This design was run with modified .lib files in place of the original ASAP7 PDK's. Gate delays, capacitances and power were changed (see the excerpt below), so these are not the results of the original ASAP7. The PDK's .lef, .gds and wire RC files are unchanged.

===== config.mk =====
export PLATFORM = asap7
export DESIGN_NAME = tt_um_prg_core
export DESIGN_NICKNAME = d
export VERILOG_FILES = /design/src/rtl/tt_um_prg_core.sv
export SDC_FILE = /design/constraint.sdc
export NUM_CORES = 1
export LEC_CHECK = 0
export BC_NLDM_LIB_FILES = /design/modified/asap7sc7p5t_AO_RVT_FF_nldm_211120.lib /design/modified/asap7sc7p5t_INVBUF_RVT_FF_nldm_220122.lib /design/modified/asap7sc7p5t_OA_RVT_FF_nldm_211120.lib /design/modified/asap7sc7p5t_SIMPLE_RVT_FF_nldm_211120.lib /design/modified/asap7sc7p5t_SEQ_RVT_FF_nldm_220123.lib
export BUFFER_PORTS_ARGS = -buffer_cell BUFx2_ASAP7_75t_R
export CAP_MARGIN = 20
export CORE_UTILIZATION = 63
export CORNER = BC
export DETAILED_ROUTE_END_ITERATION = 8
export PLACE_DENSITY = 0.87
export SLEW_MARGIN = 10
export SYNTH_ARGS = -nofsm -noshare
export SYNTH_HDL_FRONTEND = slang
export SYNTH_SLANG_ARGS = --single-unit

===== constraint.sdc =====
# times in ps, capacitances in fF
create_clock -name clk -period 410 [get_ports clk]
set_input_delay 61.5 -clock clk [delete_from_list [all_inputs] [get_ports clk]]
set_output_delay 61.5 -clock clk [all_outputs]
set_load 1 [all_outputs]

===== src/rtl/tt_um_prg_core.sv =====
// Boolean pseudo-random generator: 32-bit Fibonacci LFSR, filtered into a keystream byte.
// Build option PRG_NONLINEAR_FILTER_EN selects the nonlinear filter; otherwise the keystream is s[0].
module tt_um_prg_core (
    input  logic       clk,
    input  logic       rst_n,
    input  logic       ena,
    input  logic [7:0] ui_in,
    input  logic [7:0] uio_in,
    output logic [7:0] uo_out,
    output logic [7:0] uio_out,
    output logic [7:0] uio_oe
);

    localparam logic [31:0] SEED0 = 32'hACE1_2468;

    logic [31:0] s;
    logic [7:0]  ks;
    logic        step_d;

    logic        run;
    logic        load;
    logic [1:0]  load_idx;
    logic        out_sel;
    logic        step_req;
    logic        step_en;
    logic        fb;
    logic        z;
    logic [31:0] s_loaded;
    logic [31:0] s_load_val;
    logic        unused_ui;

    assign run      = ui_in[0];
    assign load     = ui_in[1];
    assign load_idx = ui_in[3:2];
    assign out_sel  = ui_in[4];
    assign step_req = ui_in[5];
    assign unused_ui = &{1'b0, ui_in[7:6]};

    assign step_en = ena & ~load & (run | (step_req & ~step_d));
    assign fb      = s[31] ^ s[21] ^ s[1] ^ s[0];

`ifdef PRG_NONLINEAR_FILTER_EN
    assign z = s[0] ^ s[9] ^ (s[4] & s[17]) ^ (s[12] & s[23] & s[30]);
`else
    assign z = s[0];
`endif

    // An all-zero state would lock the LFSR forever, so a load that produces it reseeds instead.
    always_comb begin
        s_loaded = s;
        s_loaded[{load_idx, 3'b000} +: 8] = uio_in;
        s_load_val = (s_loaded == 32'h0) ? SEED0 : s_loaded;
    end

    always_ff @(posedge clk or negedge rst_n) begin
        if (!rst_n) begin
            s      <= SEED0;
            ks     <= 8'h00;
            step_d <= 1'b0;
        end else if (ena) begin
            step_d <= step_req;
            if (load) begin
                s <= s_load_val;
            end else if (step_en) begin
                s  <= {s[30:0], fb};
                ks <= {ks[6:0], z};
            end
        end
    end

    assign uo_out  = out_sel ? s[7:0] : ks;
    assign uio_out = 8'h00;
    assign uio_oe  = 8'h00;

endmodule


===== asap7_excerpts/config.mk =====
# From asap7/config.mk (excerpt)
# The design's config.mk overrides what is set with ?=.
export DONT_USE_CELLS          = *x1p*_ASAP7* *xp*_ASAP7*
export DONT_USE_CELLS          += SDF* ICG*
export PLACE_DENSITY ?= 0.60
export MIN_ROUTING_LAYER       ?= M2
export MIN_CLK_ROUTING_LAYER   ?= M4
export MAX_ROUTING_LAYER       ?= M7

===== asap7_excerpts/tech.lef =====
# From asap7/lef/asap7_tech_1x_201209.lef (excerpt)
LAYER M2
  TYPE ROUTING ;
  DIRECTION HORIZONTAL ;
  WIDTH 0.018 ;
  PITCH 0.045 0.036 ;
END M2
LAYER M3
  TYPE ROUTING ;
  DIRECTION VERTICAL ;
  PITCH 0.036 ;
  WIDTH 0.018 ;
END M3
LAYER M4
  TYPE ROUTING ;
  DIRECTION HORIZONTAL ;
  PITCH 0.048 ;
  WIDTH 0.024 ;
END M4
LAYER M5
  TYPE ROUTING ;
  DIRECTION VERTICAL ;
  PITCH 0.048 ;
  WIDTH 0.024 ;
END M5
LAYER M6
  TYPE ROUTING ;
  DIRECTION HORIZONTAL ;
  PITCH 0.064 ;
  WIDTH 0.032 ;
END M6
LAYER M7
  TYPE ROUTING ;
  DIRECTION VERTICAL ;
  PITCH 0.064 ;
  WIDTH 0.032 ;
  TYPE ROUTING ;
  DIRECTION VERTICAL ;
END M7
# From asap7/lef/asap7sc7p5t_28_R_1x_220121a.lef (excerpt)
SITE asap7sc7p5t
  CLASS CORE ;
  SIZE 0.054 BY 0.270 ;
END asap7sc7p5t

===== asap7_excerpts/setRC.tcl =====
# From asap7/setRC.tcl (excerpt)
# kohm/um and fF/um, for estimates until the routed wires are extracted.
set_layer_rc -layer M2 -resistance 4.62311E-02 -capacitance 1.84542E-01
set_layer_rc -layer M3 -resistance 3.63251E-02 -capacitance 1.53955E-01
set_layer_rc -layer M4 -resistance 2.03083E-02 -capacitance 1.89434E-01
set_layer_rc -layer M5 -resistance 1.93005E-02 -capacitance 1.71593E-01
set_layer_rc -layer M6 -resistance 1.18619E-02 -capacitance 1.76146E-01
set_layer_rc -layer M7 -resistance 1.25311E-02 -capacitance 1.47030E-01
set_wire_rc -signal -resistance 3.23151E-02 -capacitance 1.73323E-01
set_wire_rc -clock -resistance 5.13971E-02 -capacitance 1.44549E-01

===== asap7_excerpts/modified/cells.lib =====
/* modified .lib (not the original values) */
/* An excerpt, not the whole library; the values are the modified ones that the flow read. It holds,
   for a selection of cell families, the type with the most instances after synthesis of the first
   run. It also covers part of the worst setup path after layout of the first run. Delay tables are
   given for some arcs of that path, cut to the rows and columns near its slews and loads. Where
   several tables fit an arc's edges, the slowest sets its delay; tables that set no delay on this
   path are left out. Further tables are examples, with their first few index points only. Units and
   nominal conditions, the same in each file, are given once. Everything else is left out. */
/* /design/modified/asap7sc7p5t_AO_RVT_FF_nldm_211120.lib (modified) */
library (asap7sc7p5t_AO_RVT_FF_nldm_211120) {
  delay_model : table_lookup;
  capacitive_load_unit (1,ff);
  leakage_power_unit : "1pW";
  time_unit : "1ps";
  voltage_unit : "1V";
  nom_voltage : 0.77;
  lu_table_template (delay_template_7x7_x1) {
    variable_1 : input_net_transition;
    variable_2 : total_output_net_capacitance;
  }
  cell (AO21x1_ASAP7_75t_R) {
    area : 0.08748;
    leakage_power () {
      value : 127.123;
    }
    pin (Y) {
      direction : output;
      function : "(A1 * A2) + (B)";
    }
    pin (A1) {
      direction : input;
      capacitance : 0.669609;
    }
    pin (A2) {
      direction : input;
      capacitance : 0.684907;
    }
    pin (B) {
      direction : input;
      capacitance : 0.68522;
    }
  }
  cell (AO32x1_ASAP7_75t_R) {
    area : 0.11664;
    pin (Y) {
      direction : output;
      function : "(A1 * A2 * A3) + (B1 * B2)";
      timing () {
        related_pin : "B1";
        timing_sense : positive_unate;
        timing_type : combinational;
        when : "(A1 * A2 * !A3 * B2)";
        cell_fall (delay_template_7x7_x1) {
          index_1 ("5, 10, 20");
          index_2 ("0.72, 1.44, 2.88");
          values ( \
            "12.463, 13.949, 16.4586", \
            "13.2588, 14.7608, 17.259", \
            "15.1456, 16.6458, 19.149" \
          );
        }
      }
    }
    pin (A1) {
      direction : input;
      capacitance : 0.600408;
    }
    pin (A2) {
      direction : input;
      capacitance : 0.507316;
    }
    pin (A3) {
      direction : input;
      capacitance : 0.558844;
    }
    pin (B1) {
      direction : input;
      capacitance : 0.524782;
    }
    pin (B2) {
      direction : input;
      capacitance : 0.478536;
    }
  }
}
/* /design/modified/asap7sc7p5t_INVBUF_RVT_FF_nldm_220122.lib (modified) */
library (asap7sc7p5t_INVBUF_RVT_FF_nldm_211120) {
  lu_table_template (delay_template_7x7_x1) {
    variable_1 : input_net_transition;
    variable_2 : total_output_net_capacitance;
  }
  power_lut_template (power_template_7x7_x1) {
    variable_1 : input_transition_time;
    variable_2 : total_output_net_capacitance;
  }
  cell (BUFx2_ASAP7_75t_R) {
    area : 0.0729;
    leakage_power () {
      value : 107.853;
    }
    pin (Y) {
      direction : output;
      function : "A";
      timing () {
        related_pin : "A";
        timing_sense : positive_unate;
        timing_type : combinational;
        cell_rise (delay_template_7x7_x1) {
          index_1 ("5, 10, 20");
          index_2 ("23.04, 46.08, 92.16");
          values ( \
            "32.119, 55.2173, 101.349", \
            "33.284, 56.3795, 102.518", \
            "35.3494, 58.4419, 104.584" \
          );
        }
      }
      internal_power () {
        related_pin : "A";
        rise_power (power_template_7x7_x1) {
          index_1 ("5, 10");
          index_2 ("1.44, 2.88");
          values ( \
            "0.265862, 0.277995", \
            "0.257904, 0.268469" \
          );
        }
      }
    }
    pin (A) {
      direction : input;
      capacitance : 0.467404;
    }
  }
  cell (INVx1_ASAP7_75t_R) {
    area : 0.04374;
    leakage_power () {
      value : 52.8382;
    }
    pin (Y) {
      direction : output;
      function : "!A";
      timing () {
        related_pin : "A";
        timing_sense : negative_unate;
        timing_type : combinational;
        cell_rise (delay_template_7x7_x1) {
          index_1 ("5, 10, 20");
          index_2 ("0.72, 1.44, 2.88");
          values ( \
            "3.60364, 4.97388, 7.65702", \
            "4.62915, 6.14069, 8.81174", \
            "6.08044, 8.08822, 11.252" \
          );
        }
      }
    }
    pin (A) {
      direction : input;
      capacitance : 0.622182;
    }
  }
}
/* /design/modified/asap7sc7p5t_OA_RVT_FF_nldm_211120.lib (modified) */
library (asap7sc7p5t_OA_RVT_FF_nldm_211120) {
  lu_table_template (delay_template_7x7_x1) {
    variable_1 : input_net_transition;
    variable_2 : total_output_net_capacitance;
  }
  cell (OA21x2_ASAP7_75t_R) {
    area : 0.10206;
    leakage_power () {
      value : 191.797;
    }
    pin (Y) {
      direction : output;
      function : "(A1 * B) + (A2 * B)";
    }
    pin (A1) {
      direction : input;
      capacitance : 0.463768;
    }
    pin (A2) {
      direction : input;
      capacitance : 0.486368;
    }
    pin (B) {
      direction : input;
      capacitance : 0.477241;
    }
  }
  cell (OA33x2_ASAP7_75t_R) {
    area : 0.1458;
    pin (Y) {
      direction : output;
      function : "(A1 * B1) + (A1 * B2) + (A1 * B3) + (A2 * B1) + (A2 * B2) + (A2 * B3) + (A3 * B1) + (A3 * B2) + (A3 * B3)";
      timing () {
        related_pin : "A3";
        timing_sense : positive_unate;
        timing_type : combinational;
        when : "(!A1 * !A2 * B1 * B2 * B3)";
        cell_fall (delay_template_7x7_x1) {
          index_1 ("40, 80, 160");
          index_2 ("1.44, 2.88");
          values ( \
            "43.9018, 47.4205", \
            "55.0185, 58.6279", \
            "71.2008, 75.1108" \
          );
        }
      }
    }
    pin (A1) {
      direction : input;
      capacitance : 0.433898;
    }
    pin (A2) {
      direction : input;
      capacitance : 0.412055;
    }
    pin (A3) {
      direction : input;
      capacitance : 0.460157;
    }
    pin (B1) {
      direction : input;
      capacitance : 0.459628;
    }
    pin (B2) {
      direction : input;
      capacitance : 0.445059;
    }
    pin (B3) {
      direction : input;
      capacitance : 0.486663;
    }
  }
}
/* /design/modified/asap7sc7p5t_SIMPLE_RVT_FF_nldm_211120.lib (modified) */
library (asap7sc7p5t_SIMPLE_RVT_FF_nldm_250407) {
  lu_table_template (delay_template_7x7) {
    variable_1 : input_net_transition;
    variable_2 : total_output_net_capacitance;
  }
  power_lut_template (power_template_7x7) {
    variable_1 : input_transition_time;
    variable_2 : total_output_net_capacitance;
  }
  cell (AND3x1_ASAP7_75t_R) {
    area : 0.08748;
    cell_leakage_power : 90.92;
    leakage_power () {
      value : 90.92;
    }
    pin (Y) {
      direction : output;
      function : "(A * B * C)";
      timing () {
        related_pin : "A";
        timing_sense : positive_unate;
        timing_type : combinational;
        cell_rise (delay_template_7x7) {
          index_1 ("5, 10, 20");
          index_2 ("0.72, 1.44, 2.88");
          values ( \
            "13.7896, 16.0307, 19.8577", \
            "14.8889, 17.1176, 20.9386", \
            "17.0681, 19.3085, 23.1415" \
          );
        }
      }
      internal_power () {
        related_pin : "C";
        rise_power (power_template_7x7) {
          index_1 ("5, 10");
          index_2 ("0.72, 1.44");
          values ( \
            "0.307806, 0.316165", \
            "0.29873, 0.306999" \
          );
        }
      }
    }
    pin (A) {
      direction : input;
      capacitance : 0.529191;
    }
    pin (B) {
      direction : input;
      capacitance : 0.496082;
    }
    pin (C) {
      direction : input;
      capacitance : 0.522788;
    }
  }
  cell (NAND2x1_ASAP7_75t_R) {
    area : 0.08748;
    cell_leakage_power : 110.264;
    leakage_power () {
      value : 110.264;
    }
    pin (Y) {
      direction : output;
      function : "(!A) + (!B)";
    }
    pin (A) {
      direction : input;
      capacitance : 0.949502;
    }
    pin (B) {
      direction : input;
      capacitance : 0.950884;
    }
  }
  cell (NAND2x2_ASAP7_75t_R) {
    area : 0.1458;
    pin (Y) {
      direction : output;
      function : "(!A) + (!B)";
      timing () {
        related_pin : "A";
        timing_sense : negative_unate;
        timing_type : combinational;
        cell_fall (delay_template_7x7) {
          index_1 ("40, 80, 160");
          index_2 ("11.52, 23.04");
          values ( \
            "18.1498, 28.1233", \
            "22.0301, 33.505", \
            "26.8091, 41.1453" \
          );
        }
      }
    }
    pin (A) {
      direction : input;
      capacitance : 1.8472;
    }
    pin (B) {
      direction : input;
      capacitance : 1.95515;
    }
  }
  cell (NOR2x1_ASAP7_75t_R) {
    area : 0.08748;
    cell_leakage_power : 111.012;
    leakage_power () {
      value : 111.012;
    }
    pin (Y) {
      direction : output;
      function : "(!A * !B)";
      timing () {
        related_pin : "A";
        timing_sense : negative_unate;
        timing_type : combinational;
        cell_rise (delay_template_7x7) {
          index_1 ("5, 10");
          index_2 ("0.72, 1.44, 2.88");
          values ( \
            "5.56019, 7.10824, 10.136", \
            "6.55892, 8.15638, 11.1993" \
          );
        }
      }
    }
    pin (A) {
      direction : input;
      capacitance : 0.893341;
    }
    pin (B) {
      direction : input;
      capacitance : 0.905436;
    }
  }
  cell (OR3x1_ASAP7_75t_R) {
    area : 0.08748;
    cell_leakage_power : 91.0084;
    leakage_power () {
      value : 91.0084;
    }
    pin (Y) {
      direction : output;
      function : "(A) + (B) + (C)";
      timing () {
        related_pin : "C";
        timing_sense : positive_unate;
        timing_type : combinational;
        cell_fall (delay_template_7x7) {
          index_1 ("5, 10");
          index_2 ("0.72, 1.44");
          values ( \
            "15.7985, 17.8522", \
            "16.506, 18.5589" \
          );
        }
      }
    }
    pin (A) {
      direction : input;
      capacitance : 0.705991;
    }
    pin (B) {
      direction : input;
      capacitance : 0.662242;
    }
    pin (C) {
      direction : input;
      capacitance : 0.697969;
    }
  }
  cell (OR5x1_ASAP7_75t_R) {
    area : 0.11664;
    pin (Y) {
      direction : output;
      function : "(A) + (B) + (C) + (D) + (E)";
      timing () {
        related_pin : "C";
        timing_sense : positive_unate;
        timing_type : combinational;
        cell_fall (delay_template_7x7) {
          index_1 ("5, 10");
          index_2 ("11.52, 23.04");
          values ( \
            "49.0351, 70.8594", \
            "49.7884, 71.632" \
          );
        }
      }
    }
    pin (A) {
      direction : input;
      capacitance : 0.612727;
    }
    pin (B) {
      direction : input;
      capacitance : 0.564276;
    }
    pin (C) {
      direction : input;
      capacitance : 0.562112;
    }
    pin (D) {
      direction : input;
      capacitance : 0.56255;
    }
    pin (E) {
      direction : input;
      capacitance : 0.606581;
    }
  }
  cell (TIEHIx1_ASAP7_75t_R) {
    area : 0.04374;
    cell_leakage_power : 1.29727;
    leakage_power () {
      value : 1.29727;
    }
    pin (H) {
      direction : output;
      function : "1";
    }
  }
  cell (XNOR2x2_ASAP7_75t_R) {
    area : 0.16038;
    cell_leakage_power : 362.758;
    leakage_power () {
      value : 362.758;
    }
    pin (Y) {
      direction : output;
      function : "(A * B) + (!A * !B)";
      timing () {
        related_pin : "A";
        timing_sense : non_unate;
        timing_type : combinational;
        cell_rise (delay_template_7x7) {
          index_1 ("5, 10");
          index_2 ("1.44, 2.88, 5.76");
          values ( \
            "16.7956, 18.6322, 21.9295", \
            "17.7315, 19.5724, 22.8665" \
          );
        }
      }
    }
    pin (A) {
      direction : input;
      capacitance : 0.974016;
    }
    pin (B) {
      direction : input;
      capacitance : 0.912906;
    }
  }
}
/* /design/modified/asap7sc7p5t_SEQ_RVT_FF_nldm_220123.lib (modified) */
library (asap7sc7p5t_SEQ_RVT_FF_nldm_220123) {
  lu_table_template (delay_template_7x7) {
    variable_1 : input_net_transition;
    variable_2 : total_output_net_capacitance;
  }
  power_lut_template (passive_power_template_7x1) {
    variable_1 : input_transition_time;
  }
  cell (DFFASRHQNx1_ASAP7_75t_R) {
    area : 0.37908;
    leakage_power () {
      value : 265.033;
    }
    pin (QN) {
      direction : output;
      function : "IQN";
      timing () {
        related_pin : "CLK";
        timing_sense : non_unate;
        timing_type : rising_edge;
        cell_rise (delay_template_7x7) {
          index_1 ("5, 10, 20");
          index_2 ("0.72, 1.44");
          values ( \
            "28.8162, 31.5711", \
            "29.998, 32.7608", \
            "32.1101, 34.8732" \
          );
        }
      }
    }
    pin (CLK) {
      direction : input;
      capacitance : 0.437742;
      internal_power () {
        when : "(!D * !RESETN * !SETN * !QN)";
        rise_power (passive_power_template_7x1) {
          index_1 ("5, 10, 20");
          values ( \
            "0.3345, 0.32966, 0.324972" \
          );
        }
      }
    }
    pin (D) {
      direction : input;
      capacitance : 0.542383;
    }
    pin (RESETN) {
      direction : input;
      capacitance : 0.698531;
    }
    pin (SETN) {
      direction : input;
      capacitance : 1.01308;
    }
    ff (IQN,IQNN) {
      clear : "!SETN";
      clocked_on : "CLK";
      next_state : "!D";
      preset : "!RESETN";
    }
  }
}

(results with the modified .lib)
Cells and area after synthesis of the first run, for the excerpt's cell types

Cells by type:

| cell type                     | count | total area (µm²) |
|---|---|---|
| DFFASRHQNx1                   | 41    | 15.542 |
| BUFx2                         | 40    | 2.916 |
| INVx1                         | 32    | 1.400 |
| AND3x1                        | 29    | 2.537 |
| AO21x1                        | 26    | 2.274 |
| NAND2x1                       | 24    | 2.100 |
| OA21x2                        | 20    | 2.041 |
| AO32x1                        | 16    | 1.866 |
| NOR2x1                        | 8     | 0.700 |
| OR3x1                         | 8     | 0.700 |
| XNOR2x2                       | 4     | 0.642 |
| OR5x1                         | 2     | 0.233 |
| NAND2x2                       | 1     | 0.146 |
| OA33x2                        | 1     | 0.146 |
| TIEHIx1                       | 1     | 0.044 |
| types not in the excerpt (18) | 86    | 10.702 |
| all cells                     | 339   | 43.988 |

Cell delays on the worst setup path of the routed design of the first run

Loads are pin plus wire capacitance. Wire resistance can move a delay away from a plain table lookup.

Path kind: input to register
Input arrival: 61.5 ps

Arc by arc:

| cell type | pins  | edges      | input wire delay (ps) | input slew (ps) | output load (fF) | cell delay (ps) |
|---|---|---|---|---|---|---|
| BUFx2     | A->Y  | rise->rise | 0.0                   | 0.1             | 23.07            | 28.6 |
| NAND2x2   | A->Y  | rise->fall | 4.2                   | 60.1            | 15.83            | 23.2 |
| OA33x2    | A3->Y | fall->fall | 1.2                   | 41.2            | 0.66             | 42.3 |
| AO32x1    | B1->Y | fall->fall | 0.1                   | 11.7            | 0.77             | 13.7 |
| OR3x1     | C->Y  | fall->fall | 0.1                   | 5.4             | 1.04             | 16.7 |
| OR5x1     | C->Y  | fall->fall | 0.1                   | 8.1             | 20.63            | 64.8 |
| AOI21x1   | A1->Y | fall->rise | 4.6                   | 93.6            | 0.82             | 9.9 |

Arrival: 271.1 ps
Data required time: 428.6 ps
Path slack: 157.5 ps

(results with the modified .lib)
==> results.toml, run 1 <==
[run_status]
status = "finished clean"

[yosys]
syn_area_um2 = 44.0
ys_seq_area_frac = 0.353
synth_ff_type = "DFFASRHQNx1"
synth_seq_cells = 41
synth_comb_area_leader = "compound AO/OA/AOI/OAI gates"
synthAdderAreaFrac = 0
synth_common_cells = "DFFASRHQNx1 (41), BUFx2 (40), INVx1 (32), AND3x1 (29), AO21x1 (26)"
yosysUniqueCellTypes = 33
synth.most_common_cell = "DFFASRHQNx1"
synth-xor-area-share = 0.0146
syn_inst = 339
synth_compound_area_frac = 0.331
ys_warn_count = 1
yosys-top-cells-area = "DFFASRHQNx1 (35%), BUFx2 (6.6%), AND3x1 (5.8%)"
avgSynthCellArea_um2 = 0.130
synthSimpleGateAreaFrac = 0.182
synth_async_sr_flop_share = 1.00
yosysTopAreaCellShare = 0.353
yosysTopAreaCell = "DFFASRHQNx1"

[global_routing]
grt.busiest_layer = "M2"
grt_max_degree = 42
track_usage = 0.102
grt_pass1_vias = 2867
m3_usage = 0.192
globalRoutem2Util = 0.254
grt_pass1_wl_um = 1440
gr-usage-m4 = 0.0283
grt-ovfl-total = 0

[route]
via_per_inst = 7.71
drcViolationCount = 0
drtAntennaViolNets = 0
drt_iter0_drc = 79
drt-pass1-iter-count = 4
vias = 3398
wire_per_inst_um = 2.05
routed_wirelength_um = 905

[floorplanning]
die_y_um = 10.4
fp-row-count = 30
core-area_um2 = 67.4
fp.dieW_um = 10.4
initial_core_util = 0.653
io_pins = 43
die-area_um2 = 107

[sta]
tns_ps = 0
tightest_slew_ps = 124
drv_slew = 0
setup_violations = 0
period_share = 0.616
finalCriticalPeriod_ps = 253
fmax_mhz = 3960
worst_slew_margin_rel = 0.612
rsz0062_at_grt = "false"
finalHoldViolCount = 0
skew_ps = 3.51

[setup_path]
critPathLaunch = "ui_in[3]"
slowest_delay_ps = 65
crit_chain = "BUFx2 > NAND2x2 > OA33x2 > AO32x1 > OR3x1 > OR5x1 > AOI21x1"
critPathBufInv = 1
cp.required_ps = 429
cp-start-kind = "input port"
crit_fanout = 27
r2r_start = "s[31]$_DFFE_PN1P_"
crit_family = "simple AND/OR/NAND/NOR gates"
crit_slowest_cell = "OR5x1"
worst_setup_path_end_kind = "register"
crit_type = "in2reg"
worstPathArrival_ps = 271

[flow_run]
cap_violations = 0

[place]
gp_congestion = 0.572
port_buffers = 24
hpwl_um = 639
dp.cells = 433

[cts]
hold_buffers = 0
cts_setup_buffers = 0
clkTransAtPathRegs_ps = 19
cts_tree = "built"
post_cts_resized = 0
htree_levels = 2
clk_latency_ps = 29
cts-buffers-inserted = 5
clock_sinks = 41
cts_buffer_depth = 2
cts_root_buf = "BUFx2"

[pwr]
pwr-share-seq = 0.482
p_leak_nw = 34.8
ir_drop_uv = 2830
power.switching_w = 0.000174
clock_power_share = 0.159
power_density_nw_per_um2 = 10700
internal_power_w = 0.000326
p_sw_frac = 0.348
p_comb_frac = 0.359

[final_layout]
final_layout_size_suffix_gt1_frac = 0.186
fin_cells = 441
final_nets = 399
final_util = 0.696
diodes = 0
area_growth_pct = 6.56
fillers = 368

[hold_path]
worstHoldStart = "s[12]$_DFFE_PN0P_"
hp-class = "reg2reg"
-- flip-flops by register name, indices dropped and copies added, names as in the netlist --
name    flops
s          32
step_d      1
ks          8
-- worst register-to-register path, delay by kind of cell (launching register included) --
family / cells / stage delay [ps]
AOI/OAI and AO/OA: 3 / 55
DFF: 1 / 42
and+or+nand+nor: 2 / 82
buffers and inverters: 1 / 9
-- routing by layer --
metal,wire [µm],share of wire,vias to the layer above
M7,0,0,-
M6,0,0,0
M5,27,0.030,0
M4,148,0.16,33
M3,434,0.48,347
M2,296,0.33,1795
M1,-,-,1223
-- stage by stage --
stage	setup slack (ps)	instance area, µm²	hold WS [ps]	total power, W
2_1_floorplan	204	46.4	28.0	0.000398
3_3_place_gp	134	46.2	29.8	0.000419
3_5_place_dp	133	46.2	30.2	0.000422
4_1_cts	162	46.9	30.2	0.000499
5_1_grt	155	46.9	30.6	0.000514
6_report	157	46.9	30.1	0.000500
-- cells by family (layout without fill, tap and decap cells) --
kind of cell	Yosys count	count (layout)
DFF	41	41
other	2	57
xor gates and xnor gates	4	4
buffers and inverters	78	65
AOI/OAI and AO/OA	125	125
and+or+nand+nor	89	89
-- power by group through the flow --
stage	logic [W]	clock network (W)	registers, W
finish	0.000179	0.0000797	0.000241
global route	0.000186	0.0000841	0.000244
CTS	0.000178	0.0000802	0.000241
detailed placement	0.000177	0	0.000245
global placement	0.000175	0	0.000244
floorplan	0.000166	0	0.000231
-- path summary, 6_finish.rpt --
kind | to | slack [ps] | cells after the start
setup / recovery | s[21]$_DFFE_PN1P_ | 157 | 7
hold / removal | s[12]$_DFFE_PN0P_ | 30 | 1
setup reg to reg | s[16]$_DFFE_PN1P_ | 210 | 6
hold reg to reg | s[12]$_DFFE_PN0P_ | 30 | 1
max in group asynchronous | s[10]$_DFFE_PN1P_ | 313 | 1
min in group asynchronous | ks[2]$_DFFE_PN0P_ | 46 | 1
-- cell usage in the layout (no fill, tap or decap) --
cell,instances
AO32x1,16
OR5x1,2
AO22x1,16
OA21x2,20
BUFx4f,2
INVx1,32
TIELOx1,16
AO33x2,1
OAI22x1,7
TIEHIx1,41
AND4x1,3
INVx2,2
OAI21x1,3
NAND2x1,24
AND2x2,8
OR2x2,2
DFFASRHQNx1,41
NAND2x2,1
AND3x1,29
BUFx2,29
OA211x2,1
AOI211x1,1
AOI21x1,16
NOR2x1,8
OR4x1,4
AOI22x1,17
XNOR2x2,4
OR3x1,8
OA33x2,1
AO21x1,26
-- layout make-up --
class | instances | area (µm²) | share of cell area
timing repair buffer | 24 | 1.75 | 0.0373
tie | 57 | 2.49 | 0.0532
clock inverter | 1 | 0.0583 | 0.00124
tap | 60 | 1.75 | 0.0373
inverter | 33 | 1.46 | 0.0311
clock buffer | 7 | 0.598 | 0.0128
multi-input combinational | 218 | 23.2 | 0.495
sequential | 41 | 15.5 | 0.332
Power figures use the tool's default switching activity.
==> run 2, diff against run 1 <==
- ABC_AREA: unset -> 1
- CORE_UTILIZATION: 63 -> 60
- PLACE_DENSITY: 0.87 -> 0.83
- clock period: 410 -> 245 ps (I/O delays scaled with it)
(results with the modified .lib)
==> run 2 against run 1 <==
Against the previous run: power increased by 69%; cell count increased by 13%; combinational power increased by 110%; utilization decreased by 5.3 points; synthesized cell count increased by 15%; die area increased by 16%; via count increased by 1.3%; clock power increased by 63%; sequential share of layout area decreased by 3.4 points; clock skew decreased by 0.30 ps; global-route usage decreased by 0.89 points; largest power group is now combinational logic.
==> results.toml, run 2 <==
[setup_path]
critPathLaunch = "ui_in[2]"
crit_slowest_cell = "BUFx2"
cp-start-kind = "input port"
slowest_delay_ps = 25
cp.required_ps = 263
r2r_cells = 7
worstPathArrival_ps = 182
r2r_start = "step_d$_DFFE_PN0P_"
worst_setup_path_end_kind = "register"
crit_fanout = 17
crit_top_cell = "NOR2x2"
crit_chain = "BUFx2 > INVx3 > NOR2x2 > AOI21x1 > NAND2x2 > NOR2x2 > NAND2x2 > NOR2x2 > AO21x1 > AOI21x1 > INVx2"
crit_type = "in2reg"

[route]
drt-pass1-iter-count = 6
wire_per_inst_um = 1.80
drcViolationCount = 0
via_per_inst = 6.88
routed_wirelength_um = 902
drt_iter0_drc = 67
drtAntennaViolNets = 0
vias = 3442

[flow_run]
cap_violations = 0

[sta]
setup_violations = 0
finalCriticalPeriod_ps = 164
period_share = 0.670
worst_slew_margin_rel = 0.607
fmax_mhz = 6090
tightest_slew_ps = 126
finalHoldViolCount = 0
tns_ps = 0
rsz0062_at_grt = "false"
drv_slew = 0
skew_ps = 3.22
hold-worst-slack_ps = 13.6

[global_routing]
grt_pass1_vias = 3125
grt-ovfl-total = 0
track_usage = 0.0927
grt_max_degree = 48
grt_pass1_wl_um = 1500

[final_layout]
final_nets = 452
largest-register = "s"
final_util = 0.643
fillers = 460
area_growth_pct = 3.64
multi_input_area_um2 = 27.5
layout_commonest_cell = "AOI21x1"
ff_latch_area_um2 = 15.5
final_layout_size_suffix_gt1_frac = 0.219
most-common-layout-cells = "AOI21x1 (86), AO21x1 (46), DFFASRHQNx1 (41), TIEHIx1 (41), NAND2x1 (37)"
reg_top3 = "s x32, ks x8, step_d x1"
largest_register_ffs = 32
diodes = 0

[yosys]
yosys-top-cells-area = "DFFASRHQNx1 (31%), AOI21x1 (20%), AO21x1 (8.0%)"
synth_ff_type = "DFFASRHQNx1"
synth_seq_cells = 41
synth_async_sr_flop_share = 1.00
synth_common_cells = "AOI21x1 (86), AO21x1 (46), DFFASRHQNx1 (41), NAND2x1 (37), NOR2x1 (29)"
syn_area_um2 = 50.4
yosysTopAreaCell = "DFFASRHQNx1"
syn_inst = 390
yosysUniqueCellTypes = 30
ys_seq_area_frac = 0.308
avgSynthCellArea_um2 = 0.129
yosysTopAreaCellShare = 0.308
synth.most_common_cell = "AOI21x1"
ys_warn_count = 1

[hold_path]
worstHoldStart = "ui_in[5]"
hp-class = "in2reg"
whs_path_depth = 2

[pwr]
power_density_nw_per_um2 = 16200
p_leak_nw = 35.3
ir_drop_uv = 4210

[cts]
cts_tree = "built"
cts_root_buf = "BUFx2"
cts_buffer_depth = 2
hold_buffers = 0
clk_latency_ps = 29
cts-buffers-inserted = 5
htree_levels = 2
clock_sinks = 41
post_cts_resized = 0
cts_setup_buffers = 0
clkTransAtPathRegs_ps = 22

[floorplanning]
fp-row-count = 33
initial_core_util = 0.620
fp.dieW_um = 11.2
io_pins = 43
die_y_um = 11.2
die-area_um2 = 125
core-area_um2 = 81.3

[run_status]
status = "finished clean"

[place]
gp_congestion = 0.555
hpwl_um = 627
port_buffers = 24
==> run 2: stage by stage <==
stage | power (W) | instances | setup slack [ps] | instance area [µm²]
finish | 0.000847 | 500 | 80.9 | 52.3
global route | 0.000879 | 500 | 78.5 | 52.3
CTS | 0.000848 | 500 | 84.1 | 52.3
detailed placement | 0.000721 | 492 | 54.9 | 51.6
global placement | 0.000716 | 492 | 55.8 | 51.6
floorplan | 0.000696 | 445 | 108 | 52.8
==> run 2: per-layer routing <==
layer / track usage / wire length [µm] / vias up
M7: 0 / 0 / -
M6: 0 / 1 / 0
M5: 0.0182 / 20 / 2
M4: 0.0240 / 112 / 30
M3: 0.180 / 438 / 231
M2: 0.230 / 329 / 1888
M1: - / - / 1291
==> run 2: layout make-up <==
type / instances / share of cell area
sequential: 41 / 0.297
clock buffer: 6 / 0.00921
tie: 57 / 0.0477
inverter: 37 / 0.0360
tap: 66 / 0.0368
multi-input combinational: 261 / 0.527
timing repair buffer: 30 / 0.0435
clock inverter: 2 / 0.00279
==> run 2: final timing paths <==
path | to | slack (ps)
max | s[29]$_DFFE_PN1P_ | 81
min | step_d$_DFFE_PN0P_ | 14
max reg2reg | s[10]$_DFFE_PN1P_ | 87
min reg2reg | ks[4]$_DFFE_PN0P_ | 34
max in group asynchronous | s[16]$_DFFE_PN1P_ | 169
min in group asynchronous | s[18]$_DFFE_PN0P_ | 19
==> run 2: worst max-delay path: cells and delay by family <==
| kind | cells | cell delay (ps) |
|---|---|---|
| simple gates | 5 | 57 |
| buf+inv | 3 | 52 |
| compound gates | 3 | 29 |
==> run 2: logic make-up (layout without fill, tap and decap cells) <==
family	Yosys count	count (layout)	synth area share
AOI/OAI and AO/OA	169	169	0.364
xor gates and xnor gates	2	2	0.00636
buffers and inverters	86	75	0.144
DFF	41	41	0.308
other	2	57	0.00174
and+or+nand+nor	90	90	0.176
==> run 2: where the power goes <==
part | internal, W | total (W) | leakage, nW | switching [W]
registers | 0.000282 | 0.000341 | 6.58 | 0.0000598
logic | 0.000170 | 0.000375 | 28.2 | 0.000205
clock network | 0.0000499 | 0.000130 | 0.536 | 0.0000805
